### config.mk
export PLATFORM = ihp-sg13g2
export DESIGN_NAME = midi_msg_parser
export DESIGN_NICKNAME = d
export VERILOG_FILES = /design/src/rtl/midi_msg_parser.sv
export SDC_FILE = /design/constraint.sdc
export NUM_CORES = 1
export LEC_CHECK = 0
export BUFFER_PORTS_ARGS = -buffer_cell sg13g2_buf_2
export CORE_ASPECT_RATIO = 0.75
export CORE_UTILIZATION = 56
export DETAILED_ROUTE_END_ITERATION = 12
export GPL_ROUTABILITY_DRIVEN = 0
export GPL_TIMING_DRIVEN = 1
export PLACE_DENSITY = 0.82
export SLEW_MARGIN = 20
export SYNTH_ARGS = -nofsm -noshare
export SYNTH_HDL_FRONTEND = slang
export SYNTH_SLANG_ARGS = --single-unit
### constraint.sdc
create_clock -name i_clk -period 2.1 [get_ports i_clk]
set_input_delay 0.42 -clock i_clk [delete_from_list [all_inputs] [get_ports i_clk]]
set_output_delay 0.42 -clock i_clk [all_outputs]
set_load 0.1 [all_outputs]
### src/rtl/midi_msg_parser.sv
// midi_msg_parser
//   Turns the MIDI byte stream from the UART receiver into monophonic note
//   state for the oscillator tuning lookup (o_note) and the envelope stage
//   (o_gate/o_velocity).
//
//   The parser supports running status, channel filtering, real-time
//   transparency and last-note priority.
//
//   Optional feature macro: MIDI_PITCH_BEND_EN
//     When it is defined, the parser adds the o_pitch_bend and o_bend_stb
//     ports and decodes Ex messages.
//     When it is undefined, Ex messages are parsed and then discarded.
//
// state   | meaning
// --------+-----------------------------------------------
// IDLE    | no valid running status, data bytes discarded
// WAIT_D1 | channel status held, expecting data byte 1
// WAIT_D2 | data byte 1 stored, expecting data byte 2
//
// Ports
//   i_clk, i_rst_n      clock, async active-low reset
//   i_rx_byte/valid     byte from the UART, one-cycle valid strobe
//   o_note/o_velocity   currently sounding note and its velocity
//   o_gate              high while o_note is held
//   o_evt_note          note number of the latest on/off event
//   o_note_on_stb       1-cycle note-on pulse
//   o_note_off_stb      1-cycle note-off pulse
//   o_pitch_bend        14-bit bend value, 0x2000 = centre (feature build only)
//   o_bend_stb          1-cycle bend update pulse (feature build only)
module midi_msg_parser #(
  parameter int MIDI_CHANNEL = 0,
  parameter bit OMNI         = 1'b0
) (
  input  logic        i_clk,
  input  logic        i_rst_n,
  input  logic [7:0]  i_rx_byte,
  input  logic        i_rx_valid,
  output logic [6:0]  o_note,
  output logic [6:0]  o_velocity,
  output logic        o_gate,
  output logic [6:0]  o_evt_note,
  output logic        o_note_on_stb,
  output logic        o_note_off_stb
`ifdef MIDI_PITCH_BEND_EN
  ,
  output logic [13:0] o_pitch_bend,
  output logic        o_bend_stb
`endif
);

  typedef enum logic [1:0] {IDLE, WAIT_D1, WAIT_D2} state_t;

  state_t     r_state;
  logic [3:0] r_status;
  logic       r_match;
  logic [6:0] r_d1;

  logic       w_realtime;
  logic       w_syscom;
  logic       w_chan_status;
  logic       w_data;
  logic [6:0] w_d2;
  logic       w_ch_match;

  assign w_realtime    = (i_rx_byte[7:3] == 5'b11111);
  assign w_syscom      = (i_rx_byte[7:3] == 5'b11110);
  assign w_chan_status = i_rx_byte[7] && (i_rx_byte[7:4] != 4'hF);
  assign w_data        = ~i_rx_byte[7];
  assign w_d2          = i_rx_byte[6:0];
  assign w_ch_match    = OMNI || (i_rx_byte[3:0] == 4'(MIDI_CHANNEL));

  always_ff @(posedge i_clk or negedge i_rst_n) begin
    if (!i_rst_n) begin
      r_state        <= IDLE;
      r_status       <= 4'h0;
      r_match        <= 1'b0;
      r_d1           <= 7'd0;
      o_note         <= 7'd0;
      o_velocity     <= 7'd0;
      o_gate         <= 1'b0;
      o_evt_note     <= 7'd0;
      o_note_on_stb  <= 1'b0;
      o_note_off_stb <= 1'b0;
`ifdef MIDI_PITCH_BEND_EN
      o_pitch_bend   <= 14'h2000;
      o_bend_stb     <= 1'b0;
`endif
    end else begin
      o_note_on_stb  <= 1'b0;
      o_note_off_stb <= 1'b0;
`ifdef MIDI_PITCH_BEND_EN
      o_bend_stb     <= 1'b0;
`endif
      // Real-time bytes fall through every branch below untouched.
      if (i_rx_valid && !w_realtime) begin
        if (w_syscom) begin
          r_state <= IDLE;
        end else if (w_chan_status) begin
          r_status <= i_rx_byte[7:4];
          r_match  <= w_ch_match;
          r_state  <= WAIT_D1;
        end else if (w_data) begin
          case (r_state)
            WAIT_D1: begin
              // Cx/Dx are single-data messages with no output effect.
              if (r_status != 4'hC && r_status != 4'hD) begin
                r_d1    <= i_rx_byte[6:0];
                r_state <= WAIT_D2;
              end
            end
            WAIT_D2: begin
              r_state <= WAIT_D1;
              if (r_match) begin
                case (r_status)
                  4'h9, 4'h8: begin
                    if (r_status == 4'h9 && w_d2 != 7'd0) begin
                      o_note        <= r_d1;
                      o_velocity    <= w_d2;
                      o_gate        <= 1'b1;
                      o_evt_note    <= r_d1;
                      o_note_on_stb <= 1'b1;
                    end else begin
                      o_evt_note     <= r_d1;
                      o_note_off_stb <= 1'b1;
                      // Last-note priority: releasing an older note keeps the gate.
                      if (r_d1 == o_note) o_gate <= 1'b0;
                    end
                  end
                  4'hB: begin
                    if (r_d1 == 7'd123 && o_gate) begin
                      o_gate         <= 1'b0;
                      o_evt_note     <= o_note;
                      o_note_off_stb <= 1'b1;
                    end
                  end
`ifdef MIDI_PITCH_BEND_EN
                  4'hE: begin
                    o_pitch_bend <= {w_d2, r_d1};
                    o_bend_stb   <= 1'b1;
                  end
`endif
                  default: ;
                endcase
              end
            end
            default: ;
          endcase
        end
      end
    end
  end

endmodule

### ihp-sg13g2_excerpts/config.mk
# Some lines of ihp-sg13g2/config.mk
# A value set with ?= is a default, which the design's own settings replace.
export DONT_USE_CELLS += \
sg13g2_lgcp_1 \
sg13g2_sighold \
sg13g2_slgcp_1 \
sg13g2_dfrbp_2
export IO_PLACER_V ?= Metal2
export IO_PLACER_H ?= Metal3
export CORE_MARGIN ?= 17.5
export PLACE_DENSITY ?= 0.65
export MIN_ROUTING_LAYER    ?= Metal2
export MAX_ROUTING_LAYER    ?= Metal5
### ihp-sg13g2_excerpts/tech.lef
# Some lines of ihp-sg13g2/lef/sg13g2_tech.lef
LAYER Metal1
  TYPE ROUTING ;
  DIRECTION HORIZONTAL ;
  PITCH 0.42 ;
  WIDTH 0.16 ;
END Metal1
LAYER Metal2
  TYPE ROUTING ;
  DIRECTION VERTICAL ;
  PITCH 0.48 ;
  WIDTH 0.20 ;
END Metal2
LAYER Metal3
  TYPE ROUTING ;
  DIRECTION HORIZONTAL ;
  PITCH 0.42 ;
  WIDTH 0.20 ;
END Metal3
LAYER Metal4
  TYPE ROUTING ;
  DIRECTION VERTICAL ;
  PITCH 0.48 ;
  WIDTH 0.20 ;
END Metal4
LAYER Metal5
  TYPE ROUTING ;
  DIRECTION HORIZONTAL ;
  PITCH 0.42 ;
  WIDTH 0.20 ;
END Metal5
# Some lines of ihp-sg13g2/lef/sg13g2_stdcell.lef
SITE CoreSite
  CLASS CORE ;
  SIZE 0.48 BY 3.78 ;
END CoreSite
### ihp-sg13g2_excerpts/setRC.tcl
# Some lines of ihp-sg13g2/setRC.tcl
# kohm/um and pF/um, for estimates until the routed wires are extracted.
set_layer_rc -layer Metal2 -resistance 2.53519E-03 -capacitance 1.69121E-04
set_layer_rc -layer Metal3 -resistance 1.54329E-03 -capacitance 1.82832E-04
set_layer_rc -layer Metal4 -resistance 6.31424E-04 -capacitance 1.66454E-04
set_layer_rc -layer Metal5 -resistance 6.84051E-04 -capacitance 8.57431E-05
set_wire_rc -signal -resistance 2.07259E-03 -capacitance 1.73072E-04
set_wire_rc -clock -resistance 2.48603E-03 -capacitance 1.44812E-04
### ihp-sg13g2_excerpts/cells.lib
/* Parts of the Liberty data used for synthesis and timing (excerpt, values as in the source).
   Cells: for some kinds of gate, the type with the most total area after synthesis of the first
   run. Some cells of the worst setup path after layout of the first run are included. Some of that
   path's arcs have their delay table, in full. Where several tables fit an arc's edges, the slowest
   sets its delay; tables that set no delay on this path are left out. Everything else is left out.
   */
/* ihp-sg13g2/lib/sg13g2_stdcell_typ_1p20V_25C.lib */
library (sg13g2_stdcell_typ_1p20V_25C) {
  delay_model : table_lookup;
  capacitive_load_unit (1,pf);
  leakage_power_unit : "1pW";
  time_unit : "1ns";
  voltage_unit : "1V";
  nom_temperature : 25;
  nom_voltage : 1.2;
  operating_conditions (sg13g2_stdcell_typ_1p20V_25C) {
    process : 1;
    temperature : 25;
    voltage : 1.2;
  }
  lu_table_template (TIMING_DELAY_7x7ds1) {
    variable_1 : input_net_transition;
    variable_2 : total_output_net_capacitance;
  }
  cell (sg13g2_a21o_1) {
    area : 12.7008;
    pin (X) {
      direction : "output";
      function : "((A1*A2)+B1)";
      timing () {
        related_pin : "A1";
        timing_sense : positive_unate;
        timing_type : combinational;
        when : "!B1";
        cell_rise (TIMING_DELAY_7x7ds1) {
          index_1 ("0.0186, 0.0966, 0.174, 0.3294, 0.6408, 1.263, 2.5074");
          index_2 ("0.001, 0.0234, 0.039, 0.0648, 0.108, 0.18, 0.3");
          values ( \
            "0.0807687, 0.15146, 0.195473, 0.267231, 0.386899, 0.586296, 0.918436", \
            "0.116643, 0.187459, 0.231451, 0.303439, 0.423359, 0.623019, 0.954578", \
            "0.142067, 0.214006, 0.258032, 0.330026, 0.450148, 0.649615, 0.981533", \
            "0.179515, 0.252822, 0.297045, 0.368987, 0.488854, 0.688005, 1.02054", \
            "0.23237, 0.310828, 0.354629, 0.426105, 0.545922, 0.745166, 1.07728", \
            "0.304206, 0.395567, 0.439475, 0.510596, 0.629839, 0.829268, 1.1608", \
            "0.396364, 0.507762, 0.554141, 0.625639, 0.74573, 0.944857, 1.27636" \
          );
        }
      }
    }
    pin (A1) {
      direction : "input";
      capacitance : 0.00271758;
    }
    pin (A2) {
      direction : "input";
      capacitance : 0.00280734;
    }
    pin (B1) {
      direction : "input";
      capacitance : 0.00263163;
    }
  }
  cell (sg13g2_buf_2) {
    area : 9.072;
    pin (X) {
      direction : "output";
      function : "A";
      timing () {
        related_pin : "A";
        timing_sense : positive_unate;
        timing_type : combinational;
        cell_rise (TIMING_DELAY_7x7ds1) {
          index_1 ("0.0186, 0.0966, 0.174, 0.3294, 0.6408, 1.263, 2.5074");
          index_2 ("0.001, 0.0468, 0.078, 0.1296, 0.216, 0.36, 0.6");
          values ( \
            "0.0560683, 0.126202, 0.169967, 0.241918, 0.362315, 0.562233, 0.895548", \
            "0.0935084, 0.164723, 0.20844, 0.280341, 0.400506, 0.601202, 0.934418", \
            "0.117733, 0.190429, 0.234213, 0.306203, 0.42641, 0.626761, 0.960431", \
            "0.152792, 0.229717, 0.272788, 0.344359, 0.46425, 0.664215, 0.997503", \
            "0.200937, 0.287749, 0.330368, 0.401223, 0.520785, 0.719891, 1.05289", \
            "0.26609, 0.368462, 0.411913, 0.48229, 0.601108, 0.800279, 1.13212", \
            "0.354724, 0.48041, 0.528316, 0.600564, 0.719995, 0.917843, 1.24889" \
          );
        }
      }
    }
    pin (A) {
      direction : "input";
      capacitance : 0.00261926;
    }
  }
  cell (sg13g2_dfrbpq_1) {
    area : 48.9888;
    cell_leakage_power : 510.516;
    pin (Q) {
      direction : "output";
      function : "IQ";
    }
    pin (CLK) {
      direction : "input";
      capacitance : 0.00276968;
    }
    pin (D) {
      direction : "input";
      capacitance : 0.00141962;
    }
    pin (RESET_B) {
      direction : "input";
      capacitance : 0.00508666;
    }
    ff (IQ,IQN) {
      clear : "RESET_B'";
      clocked_on : "CLK";
      next_state : "D";
    }
  }
  cell (sg13g2_mux2_1) {
    area : 18.144;
    cell_leakage_power : 246.339;
    pin (X) {
      direction : "output";
      function : "(!S*A0)+(S*A1)";
    }
    pin (A0) {
      direction : "input";
      capacitance : 0.00278055;
    }
    pin (A1) {
      direction : "input";
      capacitance : 0.00288461;
    }
    pin (S) {
      direction : "input";
      capacitance : 0.00505031;
    }
  }
  cell (sg13g2_nand2_1) {
    area : 7.2576;
    cell_leakage_power : 81.2456;
    pin (Y) {
      direction : "output";
      function : "!(A*B)";
    }
    pin (A) {
      direction : "input";
      capacitance : 0.00288593;
    }
    pin (B) {
      direction : "input";
      capacitance : 0.00297812;
    }
  }
  cell (sg13g2_o21ai_1) {
    area : 9.072;
    cell_leakage_power : 126.64;
    pin (Y) {
      direction : "output";
      function : "!((A1+A2)*B1)";
      timing () {
        related_pin : "B1";
        timing_sense : negative_unate;
        timing_type : combinational;
        when : "(!A1 * A2)";
        cell_fall (TIMING_DELAY_7x7ds1) {
          index_1 ("0.0186, 0.0966, 0.174, 0.3294, 0.6408, 1.263, 2.5074");
          index_2 ("0.001, 0.0234, 0.039, 0.0648, 0.108, 0.18, 0.3");
          values ( \
            "0.0305325, 0.125421, 0.189685, 0.295857, 0.473533, 0.769475, 1.2627", \
            "0.0513187, 0.164905, 0.230136, 0.336448, 0.514298, 0.81075, 1.30396", \
            "0.0623565, 0.198658, 0.268314, 0.376429, 0.554242, 0.850408, 1.34397", \
            "0.0764785, 0.250706, 0.332275, 0.450627, 0.633447, 0.929889, 1.42266", \
            "0.0946925, 0.325776, 0.429484, 0.57201, 0.778373, 1.08925, 1.58432", \
            "0.116567, 0.429012, 0.565673, 0.750947, 1.00547, 1.36629, 1.89842", \
            "0.139551, 0.558188, 0.747135, 0.995308, 1.33004, 1.78661, 2.42144" \
          );
        }
      }
    }
    pin (A1) {
      direction : "input";
      capacitance : 0.00337155;
    }
    pin (A2) {
      direction : "input";
      capacitance : 0.0033406;
    }
    pin (B1) {
      direction : "input";
      capacitance : 0.00320963;
    }
  }
  cell (sg13g2_xor2_1) {
    area : 14.5152;
    cell_leakage_power : 184.817;
    pin (X) {
      direction : "output";
      function : "(A^B)";
    }
    pin (A) {
      direction : "input";
      capacitance : 0.00574527;
    }
    pin (B) {
      direction : "input";
      capacitance : 0.00513561;
    }
  }
}
Use of the excerpt's cells after synthesis of the first run
cells by type
  library cell      count  area (µm²)
  dfrbpq_1          38     1861.6
  mux2_1            31     562.5
  o21ai_1           9      81.6
  xor2_1            4      58.1
  nand2_1           7      50.8
  a21o_1            2      25.4
  other types (22)  45     562.5
  all cells         136    3202.4

Worst setup path after layout of the first run, arc by arc
With extracted wires. A load is pins plus wire; the timer also models wire resistance, so a delay can differ from the table's value at that load.

launch
  path kind = input -> register
  arrival at the input port = 0.4200 ns

arcs
  library cell  arc      transitions   wire delay to the input (ns)  input slew (ns)  load (pF)  arc delay (ns)
  buf_2         A to X   fall to fall  0.0001                        0.0001           0.0234     0.0821
  nor4_1        A to Y   fall to rise  0.0005                        0.0471           0.0075     0.2027
  a21o_1        A1 to X  rise to rise  0.0001                        0.1868           0.0094     0.1722
  or3_1         A to X   rise to rise  0.0001                        0.0545           0.0561     0.2416
  buf_2         A to X   rise to rise  0.0004                        0.2317           0.0465     0.2039
  inv_1         A to Y   rise to fall  0.0010                        0.1042           0.0147     0.0899
  a21oi_1       B1 to Y  fall to rise  0.0001                        0.0683           0.0043     0.0822
  o21ai_1       B1 to Y  rise to fall  0.0000                        0.0687           0.0030     0.0533

at the end point
  data arrival time = 1.5502 ns
  required time = 2.1950 ns
  slack = 0.6449 ns

==> results of run 1 <==
==> cell families (layout without fill, tap and decap cells) <==
family,count (synthesis),count (layout)
buf+inv,12,59
simple gates,29,29
flops,38,38
mux,36,36
xor+xnor,7,7
compound gates,14,14
==> per-layer routing <==
metal	GRT usage	wire length (µm)
Metal4	0	119
Metal5	0	0
Metal3	0.108	2470
Metal2	0.162	2560
==> area by class of cell <==
class,instances,area [µm²]
flip-flops and latches,38,1860
clock inverters,2,10.9
clock buffers,9,131
inverters,7,43.5
repair buffers,41,361
multi-input cells,86,1190
fillers,234,1660
==> path summary, 6_finish.rpt <==
path	from	endpoint	slack [ns]	cells past startpoint
setup / recovery	i_rx_byte[3]	o_gate	0.64	8
hold / removal	o_evt_note[3]	o_evt_note[3]	0.32	1
max in group asynchronous	i_rst_n	r_status[1]	1.21	3
setup reg to reg	r_state[1]	o_note[6]	0.68	6
min in group asynchronous	i_rst_n	o_velocity[1]	0.43	1
hold reg to reg	o_evt_note[3]	o_evt_note[3]	0.32	1
==> worst reg2reg max path, stage by stage, from the launching register on <==
cell,delay [ns]
dfrbpq_1,0.21
nor2b_2,0.13
nand4_1,0.20
or3_1,0.32
buf_2,0.19
inv_1,0.09
mux2_1,0.17
==> power breakdown <==
group	total, mW	switching (mW)	internal, mW
clock network	0.315	0.155	0.160
registers	1.15	0.0650	1.09
logic	0.227	0.107	0.120
==> sequential cells by signal, indices dropped and copies added, names as in the netlist <==
name / count
o_note: 7
r_status: 4
r_state: 2
o_gate: 1
o_velocity: 7
r_d1: 7
r_match: 1
o_note_on_stb: 1
o_evt_note: 7
o_note_off_stb: 1
==> stage by stage <==
step	area (µm²)	hold WS, ns	setup WS (ns)
finish	3600	0.319	0.645
global route	3600	0.331	0.562
CTS	3600	0.321	0.675
detailed placement	3460	0.310	0.438
global placement	3460	0.304	0.507
floorplan	3200	0.287	0.783
==> placed cells by master, fill, tap and decap left out <==
cell type,n
or3_1,1
nor2b_2,1
nor3_1,1
or2_1,1
mux2_1,31
dfrbpq_1,38
o21ai_1,9
buf_4,9
xor2_1,4
inv_4,1
a21oi_1,2
nand2_1,7
nor2b_1,1
nand4_1,2
buf_2,35
buf_1,6
a21o_1,2
xnor2_1,3
and3_1,2
nand2b_1,2
nor2_1,2
a21oi_2,1
or2_2,1
mux2_2,5
inv_1,8
nand3_1,3
nor4_1,2
and4_1,3
==> flow_summary.ini, run 1 <==
[status]
outcome = finished clean

[detailed_routing]
drcViolationCount = 0
routed_via_density = 6.29
dr_total_vias = 1151
drt_iter0_markers = 74
routedWlPerCell_um = 28.1
firstDrtPassIters = 4
antenna_left = 0
wirelength_um = 5150

[power]
p_leak_nw = 126
ir_drop_mv = 2.25
total_power_mw = 1.69
cellPowerDensity_nw_per_um2 = 470

[setup_path]
cp.required_ns = 2.20
max_stage_delay_ns = 0.24
arrival_ns = 1.55
path_cells = buf_2, nor4_1, a21o_1, or3_1, buf_2, inv_1, a21oi_1, o21ai_1
cp_max_fo = 8
critPathTopFamily = simple AND/OR/NAND/NOR gates
path_common_cell = buf_2
cpMaxStageDelayCell = or3_1
worst-path-buf-inv = 3
cp-end-kind = flop
critPathLaunchType = input pin
path_class = in2reg

[sta]
drv_slew = 0
min_period_ns = 1.46
timing.slew.headroom = 0.835
final.setup.tns_ns = 0
max_freq_ghz = 0.687
clock_skew_ns = 0.00346
rsz0062_at_grt = false
worst_pin_slew_ns = 0.414
drv_fanout = 0
post-route-period-util = 0.693
setup_viol = 0
hold_viol_final = 0

[grt]
grt_max_degree = 9
antenna_found_initial = 0
track_usage = 0.0657
grt_pass1_wl_um = 8470
grt_pass1_vias = 1260
overflow = 0

[logic_synthesis]
synthXorXnorAreaFrac = 0.0317
ys_seq_area_frac = 0.581
syn_area_um2 = 3200
yosys-top-cells-count = dfrbpq_1, mux2_1, o21ai_1
yosysTopAreaCell = dfrbpq_1
synth_most_common_cell = dfrbpq_1
yosysWarningCount = 1
synth_cells = 136
synth_flop_cell = dfrbpq_1
synth_comb_area_leader = multiplexers
synthSimpleGateAreaFrac = 0.0895
syn-num-nets = 147
synth_cell_types = 28
synth-compound-area-share = 0.0436
synthMuxAreaShare = 0.207
synth_top_area_share = 0.581
synth.area.top_cells = dfrbpq_1, mux2_1, mux2_2
synth-seq-cells = 38
avgSynthCellArea_um2 = 23.5

[place]
port_buffers = 34
dp_hpwl_um = 4060
placed_cells = 172

[clock_tree]
clock_latency_ns = 0.22
ctsResizeCount = 0
cts_sinks = 38
htree_num_levels = 3
cts_made_buffers = 9
root_buffer = buf_4
cts_tree = done
hold_buffers = 0
clock_path_buffers = 2
postCtsSetupBuffers = 0
clkSlewWorstSetupHoldPaths_ns = 0.04

[floorplan]
rows = 16
start_util = 0.609
die_h_um = 100
fp.dieW_um = 122
pin_count = 35
dieArea_um2 = 12300
coreArea_um2 = 5250
taps = 0

[finish]
drive_above_1_share = 0.290
final_nets = 194
diodes = 0
stdcell_count = 183
postLayoutCoreUtil = 0.685
area_growth_pct = 12.4

[run]
drv_cap = 0

[hold_path]
min_path_type = reg2reg
No activity file was read; power rests on OpenSTA's default activity.
==> run 2: changes to the inputs <==
- ABC_AREA: unset -> 1
- CORE_UTILIZATION: 56 -> 55
- PLACE_DENSITY: 0.82 -> 0.8
- clock period: 2.1 -> 1.4 ns (I/O delays scaled with it)
==> flow_summary.ini, run 2 <==
[grt]
overflow = 0
track_usage = 0.0656
grt_max_degree = 9
grt_pass1_vias = 1539
antenna_found_initial = 0
grt_pass1_wl_um = 9230

[detailed_routing]
top_layer_used = Metal4
metal2_length_um = 2800
firstDrtPassIters = 4
metal4WireLength_um = 94
drt_iter0_markers = 85
metal3_length_um = 2740
antenna_left = 0
dr_total_vias = 1473
wirelength_um = 5630
drcViolationCount = 0
routedWlPerCell_um = 21.3
routed_via_density = 5.56

[place]
dp_slack_ns = 0.138
dp_hpwl_um = 4480
port_buffers = 34

[sta]
drv_fanout = 0
post-route-period-util = 0.793
max_freq_ghz = 0.900
final.setup.tns_ns = 0
clock_skew_ns = 0.00279
min_period_ns = 1.11
worst_pin_slew_ns = 0.229
timing.slew.headroom = 0.909
final.setup.worst_slack_ns = 0.289
setup_viol = 0
drv_slew = 0
hold_viol_final = 0
hold-worst-slack_ns = 0.257
rsz0062_at_grt = false

[finish]
final_common_cell = nand2_1
seqCellArea_um2 = 1860
drive_above_1_share = 0.208
mostFrequentLayoutCells = nand2_1, dfrbpq_1, buf_2
final_nets = 276
area_growth_pct = 12.3
fillCellCount = 304
multi_input_area_um2 = 1250
diodes = 0

[clock_tree]
root_buffer = buf_4
cts_tree = done
htree_num_levels = 3
cts_made_buffers = 9
clock_latency_ns = 0.22
hold_buffers = 0
cts_sinks = 38
clkSlewWorstSetupHoldPaths_ns = 0.04
clock_path_buffers = 2
postCtsSetupBuffers = 0
ctsResizeCount = 0

[floorplan]
start_util = 0.584
dieArea_um2 = 12900
pin_count = 35
coreArea_um2 = 5800
taps = 0
rows = 17
die_h_um = 103
fp.dieW_um = 126

[hold_path]
min_path_type = in2reg

[logic_synthesis]
synth_most_common_cell = nand2_1
yosysWarningCount = 1
ys_seq_area_frac = 0.550
synth_flop_cell = dfrbpq_1
synth_cells = 211
syn-num-nets = 222
yosysTopAreaCell = dfrbpq_1
avgSynthCellArea_um2 = 16.1
synth_top_area_share = 0.550
synth-seq-cells = 38
syn_area_um2 = 3390
synth_cell_types = 24
yosys-top-cells-count = nand2_1, dfrbpq_1, nor2_1
synth.area.top_cells = dfrbpq_1, nand2_1, o21ai_1

[setup_path]
arrival_ns = 1.20
cp-end-kind = flop
cp_max_fo = 8
cp.required_ns = 1.49
path_class = reg2reg
critPathLaunchType = flop

[status]
outcome = finished clean

[power]
ir_drop_mv = 9.98
p_leak_nw = 144
cellPowerDensity_nw_per_um2 = 924

[run]
drv_cap = 0
-- run 2: cell types whose count changed after synthesis, sizes merged, moves of 3 or more --
| cell | before | now |
|---|---|---|
| nand2 | 7 | 52 |
| nor2 | 2 | 31 |
| buf | 5 | 8 |
| a21oi | 3 | 16 |
| xnor2 | 3 | 6 |
| inv | 7 | 20 |
| mux2 | 36 | 0 |
| nand3b | 0 | 3 |
| o21ai | 9 | 23 |
| xor2 | 4 | 1 |
| and4 | 3 | 0 |
-- run 2: layer usage --
layer / vias to the layer above / track usage
Metal1: 809 / -
Metal2: 655 / 0.159
Metal3: 9 / 0.109
Metal4: 0 / 0
Metal5: - / 0
-- run 2: cell type report --
class,instances,share of cell area
sequential,38,0.489
multi-input combinational,145,0.329
timing repair buffer,51,0.114
clock buffer,9,0.0343
inverter,20,0.0310
clock inverter,2,0.00286
-- run 2: path summary, 6_finish.rpt --
| check | from | cells past startpoint | slack [ns] | to |
|---|---|---|---|---|
| max reg2reg | r_status[2] | 7 | 0.29 | o_velocity[1] |
| min reg2reg | o_velocity[6] | 2 | 0.29 | o_velocity[6] |
| max | r_status[2] | 7 | 0.29 | o_velocity[1] |
| min in group asynchronous | i_rst_n | 1 | 0.30 | o_evt_note[4] |
| min | i_rx_byte[6] | 3 | 0.26 | r_status[2] |
| max in group asynchronous | i_rst_n | 2 | 0.80 | o_evt_note[1] |
-- run 2: critical path, cell delays in order, from the launching register on --
cell and delay (ns):
dfrbpq_1 0.20, inv_4 0.03, nand2_1 0.04, nor2_1 0.13, nand2_2 0.09, nand2b_1 0.20, buf_1 0.19, o21ai_1 0.11
-- run 2: logic make-up (layout without fill, tap and decap cells) --
family / count (synthesis) / in the layout / share of synthesized area
xor gates and xnor gates: 7 / 7 / 0.0300
DFF: 38 / 38 / 0.550
buffers and inverters: 28 / 82 / 0.0814
AOI/OAI and AO/OA: 39 / 39 / 0.109
and+or+nand+nor: 99 / 99 / 0.230
-- run 2: power breakdown --
| group | internal, mW | switching (mW) |
|---|---|---|
| Clock | 0.239 | 0.231 |
| Combinational | 0.271 | 0.779 |
| Sequential | 1.84 | 0.160 |
-- run 2: metrics by stage --
stage                util  cells  instance area (µm²)  power [mW]
finish              0.656    265                 3800        3.52
global route        0.656    265                 3800        3.68
CTS                 0.656    265                 3800        3.54
detailed placement  0.632    254                 3660        3.07
global placement    0.632    254                 3660        3.04
floorplan               -    211                 3390        2.83
==> run 3: changes to the inputs <==
- clock period: 1.4 -> 1.1 ns (I/O delays scaled with it)
==> flow_summary.ini, run 3 (synthesized netlist as in run 2, its figures left out) <==
[floorplan]
start_util = 0.584
pin_count = 35
fp.dieW_um = 126
die_h_um = 103
taps = 0
coreArea_um2 = 5800
dieArea_um2 = 12900
rows = 17

[sta]
rsz0062_at_grt = true
timing.slew.headroom = 0.910
setup_viol = 0
post-route-period-util = 0.938
clock_skew_ns = 0.00634
worst_pin_slew_ns = 0.226
hold-worst-slack_ns = 0.186
drv_fanout = 0
max_freq_ghz = 0.970
drv_slew = 0
hold_viol_final = 0
min_period_ns = 1.03

[finish]
area_growth_pct = 20.4
stdcell_count = 287
fillCellCount = 282
diodes = 0
mostFrequentLayoutCells = nand2_1, buf_2, dfrbpq_1
final_common_cell = nand2_1
multi_input_area_um2 = 1270
final_nets = 293
seqCellArea_um2 = 1870
drive_above_1_share = 0.254

[power]
p_sw_mw = 1.55
seqPwrFrac = 0.534
p_leak_nw = 132
total_power_mw = 4.64
p_sw_frac = 0.334
ir_drop_mv = 10.6
cellPowerDensity_nw_per_um2 = 1140
internal-power_mw = 3.09
p_comb_frac = 0.319
p_clk_frac = 0.147

[hold_path]
min_path_cells = 3
min_path_type = in2reg
hold_end = r_status[2]
hp-start = i_rx_byte[6]

[grt]
track_usage = 0.0701
overflow = 0
grt_max_degree = 9
grt_pass1_vias = 1597
antenna_found_initial = 0
grt_pass1_wl_um = 9720

[clock_tree]
hold_buffers = 0
cts_tree = done
clock_latency_ns = 0.23
clkSlewWorstSetupHoldPaths_ns = 0.04
clock_path_buffers = 2
cts_sinks = 38
root_buffer = buf_4
cts_made_buffers = 9
htree_num_levels = 3

[setup_path]
reg2reg_slack_ns = 0.07
cp_max_fo = 8
arrival_ns = 1.12
path_common_cell = nand3b_1
critPathLaunchType = flop
critPathTopFamily = simple AND/OR/NAND/NOR gates
cp.required_ns = 1.19
path_class = reg2reg
worstReg2RegEnd = r_d1[0]
cp-end-kind = flop
r2r_cells = 6
max_stage_delay_ns = 0.19
path_cells = buf_1, nand3b_1, nor2b_1, nand3b_1, buf_2, o21ai_1
worst-path-buf-inv = 2
rr_startpoint = r_status[1]
cpMaxStageDelayCell = dfrbpq_1

[detailed_routing]
dr_total_vias = 1574
drcViolationCount = 0
drt_iter0_markers = 110
firstDrtPassIters = 4
wirelength_um = 6160
routedWlPerCell_um = 21.5
routed_via_density = 5.48
antenna_left = 0

[place]
port_buffers = 34
placed_cells = 268
dp_hpwl_um = 4520

[run]
drv_cap = 0

[status]
outcome = finished clean
==> run 3: cell count changes in the layout (fill, tap and decap cells not counted), sizes merged <==
cell	delta
buf	+22
==> run 3: area by class of cell <==
| cell class | instances | share of cell area |
|---|---|---|
| Multi-Input combinational cell | 145 | 0.312 |
| Inverter | 20 | 0.0289 |
| Sequential cell | 38 | 0.458 |
| Clock inverter | 2 | 0.00267 |
| Clock buffer | 14 | 0.0409 |
| Timing Repair Buffer | 68 | 0.158 |
==> run 3: stage by stage <==
step	cell area [µm²]	setup WS, ns	utilization	TNS [ns]
after detailed placement	3820	-0.0220	0.659	-0.0399
final	4080	0.0686	0.703	0
after CTS	4000	0.0298	0.690	0
after global routing	4080	-0.0379	0.703	-0.116
after global placement	3820	0.0103	0.659	0
after floorplan	3390	0.0126	-	0
==> run 3: worst min-delay path: stages <==
cell and delay, ns:
buf_2 0.07, nand2_1 0.04, o21ai_1 0.04
==> run 3: timing repair <==
item                                    in CTS  in global routing
hold endpoints to repair                     0                  0
endpoints found under the setup margin       0                 21
resized for setup                            0                 13
setup buffers                                0                  3
==> run 3: routing by layer <==
layer	up-vias	part of all wire	wire [µm]	track usage
Metal5	-	0	0	0
Metal4	0	0.032	198	0
Metal3	41	0.46	2850	0.118
Metal2	686	0.51	3110	0.168
Metal1	847	-	-	-
==> run 3: how the worst max path moves through the flow <==
stage                  from            end  slack, ns  cells past startpoint
2_1_floorplan     o_note[2]         o_gate       0.01                      8
5_1_grt         r_status[1]        r_d1[0]      -0.04                      6
3_5_place_dp   i_rx_byte[7]  o_velocity[6]      -0.02                      8
3_3_place_gp   i_rx_byte[7]  o_evt_note[5]       0.01                     10
4_1_cts         r_status[0]  o_evt_note[3]       0.03                      5
6_report        r_status[1]        r_d1[0]       0.07                      6
==> run 3: power by group through the flow <==
stage	clock network [mW]	registers [mW]	logic, mW
floorplan	0	3.13	0.476
global placement	0	2.49	1.44
detailed placement	0	2.49	1.46
CTS	0.702	2.47	1.47
global route	0.754	2.51	1.60
finish	0.681	2.48	1.48
